===== config.mk =====
export PLATFORM = ihp-sg13g2
export DESIGN_NAME = bp_be_issue_pair_di
export DESIGN_NICKNAME = d
export VERILOG_FILES = /design/src/rtl/bp_be_issue_pair_di.sv
export SDC_FILE = /design/constraint.sdc
export NUM_CORES = 1
export LEC_CHECK = 0
export BUFFER_PORTS_ARGS = -buffer_cell sg13g2_buf_2
export CAP_MARGIN = 30
export CELL_PAD_IN_SITES_DETAIL_PLACEMENT = 0
export CELL_PAD_IN_SITES_GLOBAL_PLACEMENT = 1
export CORE_ASPECT_RATIO = 1.2
export CORE_MARGIN = 20
export CORE_UTILIZATION = 44
export DETAILED_ROUTE_END_ITERATION = 12
export PLACE_DENSITY_LB_ADDON = 0.1
export SLEW_MARGIN = 20
export SYNTH_ARGS = -nofsm -noshare
export SYNTH_HDL_FRONTEND = slang
export SYNTH_SLANG_ARGS = --single-unit

===== constraint.sdc =====
create_clock -name clk_i -period 2.55 [get_ports clk_i]
set_input_delay 0.255 -clock clk_i [delete_from_list [all_inputs] [get_ports clk_i]]
set_output_delay 0.255 -clock clk_i [all_outputs]
set_load 0.01 [all_outputs]

===== src/rtl/bp_be_issue_pair_di.sv =====
// Two-slot in-order dual-issue buffer between the decoder and the dispatch stage.
// Holds up to one pair and issues the oldest instructions first, gated by scoreboard hazards.
module bp_be_issue_pair_di #(
    parameter int num_rs_p    = 2,
    parameter int pkt_width_p = 64
) (
    input  logic                     clk_i,
    input  logic                     reset_i,

    input  logic                     pair_v_i,
    output logic                     pair_ready_o,
    input  logic                     slot1_v_i,

    input  logic [pkt_width_p-1:0]   pkt0_i,
    input  logic [num_rs_p*5-1:0]    rs0_i,
    input  logic [num_rs_p-1:0]      rs0_v_i,
    input  logic [4:0]               rd0_i,
    input  logic                     rd0_w_v_i,
    input  logic                     long0_i,
    input  logic                     mem0_i,

    input  logic [pkt_width_p-1:0]   pkt1_i,
    input  logic [num_rs_p*5-1:0]    rs1_i,
    input  logic [num_rs_p-1:0]      rs1_v_i,
    input  logic [4:0]               rd1_i,
    input  logic                     rd1_w_v_i,
    input  logic                     long1_i,
    input  logic                     mem1_i,

    output logic [num_rs_p*5-1:0]    sb_rs_o1,
    output logic [num_rs_p*5-1:0]    sb_rs_o2,
    output logic [4:0]               sb_rd_o1,
    output logic [4:0]               sb_rd_o2,
    input  logic [num_rs_p-1:0]      sb_rs_match_i1,
    input  logic [num_rs_p-1:0]      sb_rs_match_i2,
    input  logic                     sb_rd_match_i1,
    input  logic                     sb_rd_match_i2,

    output logic                     score_v_o,
    output logic [4:0]               score_rd_o,
    output logic                     score_v_o2,
    output logic [4:0]               score_rd_o2,

    input  logic                     dispatch_ready_i,
    output logic                     issue_v_o1,
    output logic                     issue_v_o2,
    output logic [pkt_width_p-1:0]   issue_pkt_o1,
    output logic [pkt_width_p-1:0]   issue_pkt_o2,

    input  logic                     flush_i
);

    localparam int reg_addr_width_gp = 5;
    localparam int rs_width_lp       = num_rs_p * reg_addr_width_gp;

    typedef enum logic [1:0] {
        EMPTY  = 2'd0,
        SINGLE = 2'd1,
        PAIR   = 2'd2
    } state_e;

    typedef struct packed {
        logic [pkt_width_p-1:0]       pkt;
        logic [rs_width_lp-1:0]       rs;
        logic [num_rs_p-1:0]          rs_v;
        logic [reg_addr_width_gp-1:0] rd;
        logic                         rd_w_v;
        logic                         long_lat;
        logic                         mem;
    } slot_s;

    state_e state_r, state_n;
    slot_s  slot0_r, slot1_r, slot0_n, slot1_n;
    slot_s  in_slot0, in_slot1;

    logic s0_v, s1_v;
    logic hazard0, hazard1;
    logic issue0, issue1;
    logic all_issued;
    logic accept;

    assign in_slot0 = {pkt0_i, rs0_i, rs0_v_i, rd0_i, rd0_w_v_i, long0_i, mem0_i};
    assign in_slot1 = {pkt1_i, rs1_i, rs1_v_i, rd1_i, rd1_w_v_i, long1_i, mem1_i};

    assign s0_v = (state_r != EMPTY);
    assign s1_v = (state_r == PAIR);

    // Slot-1 scoreboard results already account for the slot-0 destination.
    assign hazard0 = (|(sb_rs_match_i1 & slot0_r.rs_v)) | (sb_rd_match_i1 & slot0_r.rd_w_v);
    assign hazard1 = (|(sb_rs_match_i2 & slot1_r.rs_v)) | (sb_rd_match_i2 & slot1_r.rd_w_v);

    assign issue0 = !reset_i & s0_v & dispatch_ready_i & !hazard0 & !flush_i;
    assign issue1 = issue0 & s1_v & !hazard1 & !(slot0_r.mem & slot1_r.mem);

    assign all_issued   = ((state_r == SINGLE) & issue0) | ((state_r == PAIR) & issue1);
    assign pair_ready_o = !reset_i & ((state_r == EMPTY) | all_issued | flush_i);
    assign accept       = pair_v_i & pair_ready_o;

    assign issue_v_o1   = issue0;
    assign issue_v_o2   = issue1;
    assign issue_pkt_o1 = slot0_r.pkt;
    assign issue_pkt_o2 = slot1_r.pkt;

    assign sb_rs_o1 = slot0_r.rs;
    assign sb_rs_o2 = slot1_r.rs;
    assign sb_rd_o1 = slot0_r.rd;
    assign sb_rd_o2 = slot1_r.rd;

    assign score_v_o   = issue0 & slot0_r.long_lat & slot0_r.rd_w_v & (slot0_r.rd != '0);
    assign score_v_o2  = issue1 & slot1_r.long_lat & slot1_r.rd_w_v & (slot1_r.rd != '0);
    assign score_rd_o  = slot0_r.rd;
    assign score_rd_o2 = slot1_r.rd;

    // Accept is only possible once every held slot drains or is flushed, so loading never drops work.
    always_comb begin
        state_n = state_r;
        slot0_n = slot0_r;
        slot1_n = slot1_r;
        if (accept) begin
            slot0_n = in_slot0;
            slot1_n = in_slot1;
            state_n = slot1_v_i ? PAIR : SINGLE;
        end else if (flush_i) begin
            state_n = EMPTY;
        end else if ((state_r == PAIR) && issue0 && !issue1) begin
            slot0_n = slot1_r;
            state_n = SINGLE;
        end else if (all_issued) begin
            state_n = EMPTY;
        end
    end

    always_ff @(posedge clk_i) begin
        if (reset_i) begin
            state_r <= EMPTY;
            slot0_r <= '0;
            slot1_r <= '0;
        end else begin
            state_r <= state_n;
            slot0_r <= slot0_n;
            slot1_r <= slot1_n;
        end
    end

endmodule


* Word level (Yosys, flattened, before mapping) *
Cells that the tools add are included.

cells by class
  multiplexer cells = 8
  eq/ne operators = 3
  reductions and logical operators = 17
  bitwise gates (word level) = 27

operators with widths
  cell                  number
  $mux W84              3
  $and A1 B1 Y1         20
  $mux W2               5
  $reduce_bool A5 Y1    2
  $logic_not A1 Y1      6
  $or A1 B1 Y1          5
  $and A2 B2 Y2         2
  $reduce_bool A2 Y1    2
  $reduce_bool A4 Y1    1
  $reduce_or A2 Y1      2
  $eq A2 B1 Y1 const B  1
  $eq A2 B2 Y1 const B  1
  $logic_and A1 B1 Y1   2
  $logic_not A2 Y1      1
  $ne A2 B1 Y1 const B  1
  $reduce_and A2 Y1     1

word-level totals
  register bits = 170
  bits of input ports = 180

* Longest topological paths before layout *
Gate-level depths: netlist (run 1).

  depth in word-level cells = 17
  gate-level depth with buffers = 10

* Worst setup path after synthesis (run 1) *
OpenSTA, ideal clock, no wires.

  path kind = input to register
  start point = input port reset_i
  end point = register slot1_r (netlist bit issue_pkt_o2[0])
  path buffers = 5
  arrival = 1,258 ps
  stages on the path = 9
  setup slack = 1,170 ps
  setup time = 122 ps
  data required time = 2,428 ps
  path through = buf_2 or3_1 or4_1 buf_1 a21oi_1 buf_4 buf_16 buf_16 mux2_1

between the ends
  longest elaborated chain between the ends = 14

ends and longest elaborated chain
  element                      line    text
  start, declared              8       input logic reset_i,
  $logic_not A1 Y1             92, 96
  $and A1 B1 Y1 (4 in series)  92      assign issue0 = !reset_i & s0_v & dispatch_ready_i & !hazard0 & !flush_i;
  $and A1 B1 Y1 (3 in series)  93      assign issue1 = issue0 & s1_v & !hazard1 & !(slot0_r.mem & slot1_r.mem);
  $and A1 B1 Y1                95      assign all_issued = ((state_r == SINGLE) & issue0) | ((state_r == PAIR) & issue1);
  $or A1 B1 Y1                 95
  $or A1 B1 Y1 (2 in series)   96      assign pair_ready_o = !reset_i & ((state_r == EMPTY) | all_issued | flush_i);
  $and A1 B1 Y1                96
  $and A1 B1 Y1                97      assign accept = pair_v_i & pair_ready_o;
  end signal, assigned         141     slot1_r <= slot1_n;
  end, declared                73      slot_s slot0_r, slot1_r, slot0_n, slot1_n;

Several ways; a longest one is shown, not always the timed one.
A chain may end at the register's enable or synchronous reset.

* Worst setup path after layout (run 1) *
  start point = register slot0_r[9] (netlist name)
  end point = output port score_v_o2

between the ends
  longest elaborated chain between the ends = 12

ends and longest elaborated chain
  element                      line  text
  start, declared              73
  start signal, assigned       140   slot0_r <= slot0_n;
  $and A2 B2 Y2                89    assign hazard0 = (|(sb_rs_match_i1 & slot0_r.rs_v)) | (sb_rd_match_i1 & slot0_r.rd_w_v);
  $reduce_or A2 Y1             89
  $or A1 B1 Y1                 89
  $logic_not A1 Y1             92
  $and A1 B1 Y1 (2 in series)  92
  $and A1 B1 Y1 (3 in series)  93
  $and A1 B1 Y1 (3 in series)  110   assign score_v_o2 = issue1 & slot1_r.long_lat & slot1_r.rd_w_v & (slot1_r.rd != '0);
  end, declared                41    output logic score_v_o2,

No other way between the ends.

==> results.sh, run 1 <==
export IMPL_die_h_um=262.2
export IMPL_grt_pass1_vias=8862
export IMPL_rsz0062_at_grt="no"
export IMPL_critPathMaxFanout=4
export IMPL_wl_per_cell_um=27.90
export IMPL_clk_path_buf_depth=3
export IMPL_p_switching_mw=1.393
export IMPL_io_pins=353
export IMPL_cts_made_buffers=49
export IMPL_cts_hold_buffers=0
export IMPL_die_w_um=225.2
export IMPL_tightest_slew_ns=0.3259
export IMPL_critical_path_class="reg -> out"
export IMPL_yosysUniqueCellTypes=29
export IMPL_yosys_warnings=1
export IMPL_grt_first_pass_wirelength_um=64560
export IMPL_ctsResizeCount=0
export IMPL_top_layer="Metal4"
export IMPL_postCtsSetupRepairBufs=0
export IMPL_path_clk_slew_ns=0.03
export IMPL_skew_ns=0.008562
export IMPL_port_buffers=352
export IMPL_reg2reg_from="slot0_r[9]"
export IMPL_tapCellCount=0
export IMPL_gp_congestion=0.5824
export IMPL_worstHoldStart="slot1_v_i"
export IMPL_drc=0
export IMPL_start_kind="flip-flop"
export IMPL_finalSetupViolations=0
export IMPL_start_util_pct=44.68
export IMPL_wl_metal2_um=22650
export IMPL_reg2reg_slack_ns=0.80
export IMPL_hold_path_class="in -> reg"
export IMPL_grt_usage_pct=9.792
export IMPL_synth_compound_area_share_pct=7.456
export IMPL_syn_inst=1130
export IMPL_cp_slowest_cell="dfrbpq_1"
export IMPL_clock_fmax_ghz=0.5680
export IMPL_drv_cap=0
export IMPL_rows=58
export IMPL_tns_ns=0
export IMPL_htree_levels=5
export IMPL_antenna_found_initial=0
export IMPL_synth_top_area_cell="dfrbpq_1"
export IMPL_seq_power_share_pct=52.1
export IMPL_ir_drop_v=0.005678
export IMPL_ys_ff_latch=170
export IMPL_via_per_inst=5.062
export IMPL_synth_simple_gate_area_share_pct=12.21
export IMPL_dp_hpwl_um=36430
export IMPL_num_vias=7982
export IMPL_finalPower_mw=7.533
export IMPL_finalWirelength_um=44000
export IMPL_metal3_length_um=20830
export IMPL_clkPwrFrac_pct=36.9
export IMPL_metal4_length_um=526
export IMPL_cts_root_buf="buf_8"
export IMPL_outcome="complete, but fails checks"
export IMPL_multi_input_area_um2=6608
export IMPL_core_um2=40520
export IMPL_final_hold_viol_count=0
export IMPL_violations="max-fanout violations"
export IMPL_endpoint_kind="primary output"
export IMPL_grt_overflow=0
export IMPL_cts_tree="done"
export IMPL_netlist_area_leader_share_pct=46.00
export IMPL_cts_sinks=170
export IMPL_grt_max_degree=17
export IMPL_cp_arrival_ns=1.51
export IMPL_final_cell_mix="355 x buf_2, 183 x inv_1, 170 x dfrbpq_1, 170 x tiehi, 169 x nor2_1"
export IMPL_layout_drive_gt1_share_pct=25.75
export IMPL_path_cells="a22oi_1 > and3_2 > nand2_1 > nor3_1 > and4_1 > buf_2"
export IMPL_synth_xor_area_share_pct=0
export IMPL_power_density_nw_per_um2=331.9
export IMPL_antenna_cells=0
export IMPL_synth_area_um2=18100
export IMPL_combPwrFrac_pct=11.0
export IMPL_ant_nets=0
export IMPL_timing_final_crit_share_pct=69.04
export IMPL_nFillCells=2337
export IMPL_p_sw_share_pct=18.49
export IMPL_startpoint="slot0_r[9]"
export IMPL_drt_pre_antenna_iters=4
export IMPL_syn_area_per_cell_um2=16.02
export IMPL_relSlewSlack_pct=87.00
export IMPL_num_nets_final=1749
export IMPL_drv_slew=0
export IMPL_finalCriticalPeriod_ns=1.761
export IMPL_hold_ws_ns=0.08133
export IMPL_post_dp_cell_area_um2=21140
export IMPL_ys_seq_area_share_pct=46.00
export IMPL_synth_mux_area_share_pct=16.84
export IMPL_seq_area_um2=8328
export IMPL_final_common_cell="buf_2"
export IMPL_drv_fanout=1
export IMPL_p_int_mw=6.139
export IMPL_drt_iter0_drc=312
export IMPL_clock_latency_ns=0.38
export IMPL_p_leak_nw=1234
export IMPL_synth_area_leaders="dfrbpq_1 46%, mux2_1 17%, buf_1 8.5%, a221oi_1 6.8%, nor2_1 6.8%"
export IMPL_max_stage_delay_ns=0.21
export IMPL_synth_comb_area_leader="buffers and inverters"
export IMPL_required_ns=2.30
export IMPL_die_area_um2=59040
export IMPL_area_growth_pct=25.37
export IMPL_final_cell_area_um2=22700
[sequential cells by signal (all words and copies together), names as in the netlist]
name	count
sb_rs_o2	10
sb_rd_o2	5
sb_rs_o1	10
issue_pkt_o2	64
state_r	2
slot1_r	5
sb_rd_o1	5
slot0_r	5
issue_pkt_o1	64
[stage by stage]
stage	cells	util [%]	setup slack [ns]
global placement	1518	52.17	0.6473
CTS	1577	56.02	0.7277
finish	1577	56.02	0.7894
floorplan	1299	-	1.170
global route	1577	56.02	0.6294
detailed placement	1518	52.17	0.6089
[routing by layer]
metal | up-vias | track usage, %
Metal1 | 4348 | -
Metal2 | 3566 | 23.20
Metal3 | 68 | 16.58
Metal4 | 0 | 0.09655
Metal5 | - | 0
[worst paths after layout]
path                            depth (start not counted)               end
worst max register to register                          8  issue_pkt_o1[50]
worst max-delay path                                    6        score_v_o2
worst min register to register                          3  issue_pkt_o1[36]
worst min-delay path                                    3        state_r[1]
[logic make-up (layout without fill, tap and decap cells)]
group / after synthesis / after routing
flops: 170 / 170
other cells: 1 / 170
mux: 168 / 168
compound gates: 96 / 96
simple gates: 275 / 275
buf+inv: 420 / 698
[synthesized netlist by cell type]
master and instances:
o21ai_1 2, nand3_1 2, and3_2 1, a22oi_1 3
dfrbpq_1 170, or3_1 1, buf_1 212, nand2_1 3
nor3_1 4, nand2_2 1, nand2b_1 2, nor2b_1 84
inv_1 173, a21o_1 3, and4_1 1, nor2_1 169
buf_16 6, or4_1 1, buf_2 14, or2_1 1
tiehi 1, mux2_1 168, a221oi_1 85, nand4_1 1
buf_4 8, buf_8 7, and2_1 1, a21oi_1 3
nor4_1 3
[power groups by stage]
stage	sequential, mW	clock, mW	combinational [mW]
after floorplan	3.92	0	0.600
after global placement	3.95	0	0.832
after detailed placement	3.96	0	0.836
after CTS	3.93	2.82	0.840
after global routing	3.94	2.93	0.920
final	3.93	2.78	0.831
[worst max-delay path: cells and delay by family, from the launching register on]
kind                   cells  cell delay, ns
AO/OA/AOI/OAI              1            0.13
buffers and inverters      1            0.10
AND/OR/NAND/NOR            4            0.69
flip-flops                 1            0.21
[cell type report]
class                      count  area share (%)
inverter                     173           4.149
multi-input combinational    539           29.12
clock inverter                10          0.2398
sequential                   170           36.69
tie                          170           5.436
clock buffer                  49           6.627
timing repair buffer         466           17.74
(Power assumes the default switching activity.)
==> run 2, diff against run 1 <==
--- a/config.mk
+++ b/config.mk
@@ -11,7 +11,7 @@
 export CELL_PAD_IN_SITES_GLOBAL_PLACEMENT = 1
 export CORE_ASPECT_RATIO = 1.2
 export CORE_MARGIN = 20
-export CORE_UTILIZATION = 44
+export CORE_UTILIZATION = 41
 export DETAILED_ROUTE_END_ITERATION = 12
 export PLACE_DENSITY_LB_ADDON = 0.1
 export SLEW_MARGIN = 20
==> constraint.sdc (replaced) <==
create_clock -name clk_i -period 1.77 [get_ports clk_i]
set_input_delay 0.177 -clock clk_i [delete_from_list [all_inputs] [get_ports clk_i]]
set_output_delay 0.177 -clock clk_i [all_outputs]
set_load 0.01 [all_outputs]
==> run 2 against run 1 <==
The run still ends with max-fanout violations unresolved. Die area rose by 6.1%. Non-clock buffer count rose by 45. Utilization fell by 1.8 points. Worst hold slack got worse by 0.058 ns. Critical path depth did not move. Register-to-register slack got worse by 0.63 ns. Highest routed layer is now Metal5.
==> results.sh, run 2 (synthesis gave the netlist of run 1 again) <==
export IMPL_drv_cap=0
export IMPL_io_pins=353
export IMPL_critical_path_class="reg -> out"
export IMPL_drt_iter0_drc=304
export IMPL_die_area_um2=62640
export IMPL_finalPower_mw=10.94
export IMPL_grt_usage_pct=9.471
export IMPL_antenna_found_initial=0
export IMPL_timing_final_crit_share_pct=92.02
export IMPL_final_hold_viol_count=0
export IMPL_cts_made_buffers=49
export IMPL_rsz0062_at_grt="no"
export IMPL_skew_ns=0.007136
export IMPL_dp_hpwl_um=37200
export IMPL_cts_tree="done"
export IMPL_required_ns=1.59
export IMPL_wl_metal2_um=23450
export IMPL_violations="max-fanout violations"
export IMPL_metal3_length_um=21150
export IMPL_die_h_um=270.2
export IMPL_core_um2=43440
export IMPL_grt_max_degree=17
export IMPL_tightest_slew_ns=0.3009
export IMPL_nFillCells=2551
export IMPL_final_cell_area_um2=23550
export IMPL_htree_levels=5
export IMPL_outcome="complete, but fails checks"
export IMPL_critPathMaxFanout=6
export IMPL_start_kind="flip-flop"
export IMPL_post_dp_cell_area_um2=21370
export IMPL_finalSetupViolations=0
export IMPL_antenna_cells=0
export IMPL_endpoint_kind="primary output"
export IMPL_p_leak_nw=1376
export IMPL_num_vias=8052
export IMPL_via_per_inst=4.964
export IMPL_cts_sinks=170
export IMPL_relSlewSlack_pct=88.00
export IMPL_port_buffers=352
export IMPL_gp_congestion=0.5811
export IMPL_drc=0
export IMPL_hold_path_class="in -> reg"
export IMPL_area_growth_pct=30.07
export IMPL_grt_pass1_vias=9149
export IMPL_num_nets_final=1794
export IMPL_drv_fanout=1
export IMPL_power_density_nw_per_um2=464.4
export IMPL_final_cell_mix="371 x buf_2, 183 x inv_1, 170 x dfrbpq_1, 170 x tiehi, 169 x nor2_1"
export IMPL_die_w_um=231.8
export IMPL_drt_pre_antenna_iters=4
export IMPL_finalCriticalPeriod_ns=1.629
export IMPL_path_clk_slew_ns=0.03
export IMPL_start_util_pct=41.68
export IMPL_ir_drop_v=0.01588
export IMPL_tns_ns=0
export IMPL_ant_nets=0
export IMPL_rows=60
export IMPL_clk_path_buf_depth=3
export IMPL_grt_overflow=0
export IMPL_wl_per_cell_um=27.92
export IMPL_layout_drive_gt1_share_pct=27.07
export IMPL_final_common_cell="buf_2"
export IMPL_grt_first_pass_wirelength_um=66770
export IMPL_metal4_length_um=666
export IMPL_tapCellCount=0
export IMPL_finalWirelength_um=45280
export IMPL_cp_arrival_ns=1.45
export IMPL_clock_latency_ns=0.37
export IMPL_clock_fmax_ghz=0.6140
export IMPL_drv_slew=0
export IMPL_cts_root_buf="buf_8"
[run 2: power breakdown]
part	internal, mW	switching (mW)
logic	0.663	0.619
registers	5.55	0.103
clock network	2.70	1.30
total	8.91	2.03
[run 2: worst max-delay path, cell delays in order (launching register included)]
cell	delay [ns]
dfrbpq_1	0.23
or2_1	0.11
and3_2	0.17
nand2_1	0.07
nor3_1	0.20
and4_1	0.20
buf_2	0.11
[run 2: layer usage]
layer	part of all wire, %	vias to the layer above	GRT usage [%]
Metal1	-	4436	-
Metal2	52	3574	22.57
Metal3	47	40	15.89
Metal4	1.5	2	0.1608
Metal5	0.035	-	0
[run 2: path summary, 6_finish.rpt]
path,start,endpoint,slack [ns],cells after the start
max,state_r[0],score_v_o2,0.14,6
max reg2reg,state_r[0],issue_pkt_o1[20],0.17,8
min,rd0_i[4],sb_rd_o1[4],0.02,3
min reg2reg,issue_pkt_o1[18],issue_pkt_o1[18],0.39,3
[run 2: repair_timing]
action | in CTS | in global routing
setup buffers | 0 | 0
endpoints found under the hold margin | 35 | 3
resized for setup | 0 | 0
hold buffers | 35 | 3
[run 2: layout make-up]
type	instances	area, um2	area share [%]
clock buffers	49	1504	6.388
clock inverters	10	54.43	0.2312
inverters	173	941.7	3.999
multi-input cells	539	6608	28.06
flip-flops and latches	170	8328	35.37
tie cells	170	1234	5.240
repair buffers	511	4877	20.71
[run 2: metrics by stage]
| stage | instances | hold WS, ns | setup slack (ns) | util (%) |
|---|---|---|---|---|
| 3_3_place_gp | 1525 | 0.3638 | 0.1575 | 49.19 |
| 6_report | 1622 | 0.02368 | 0.1412 | 54.21 |
| 3_5_place_dp | 1525 | 0.3661 | 0.1411 | 49.19 |
| 4_1_cts | 1619 | 0.0004112 | 0.1181 | 54.10 |
| 2_1_floorplan | 1299 | 0.2859 | 0.4596 | - |
| 5_1_grt | 1622 | 0.0008940 | 0.01582 | 54.21 |
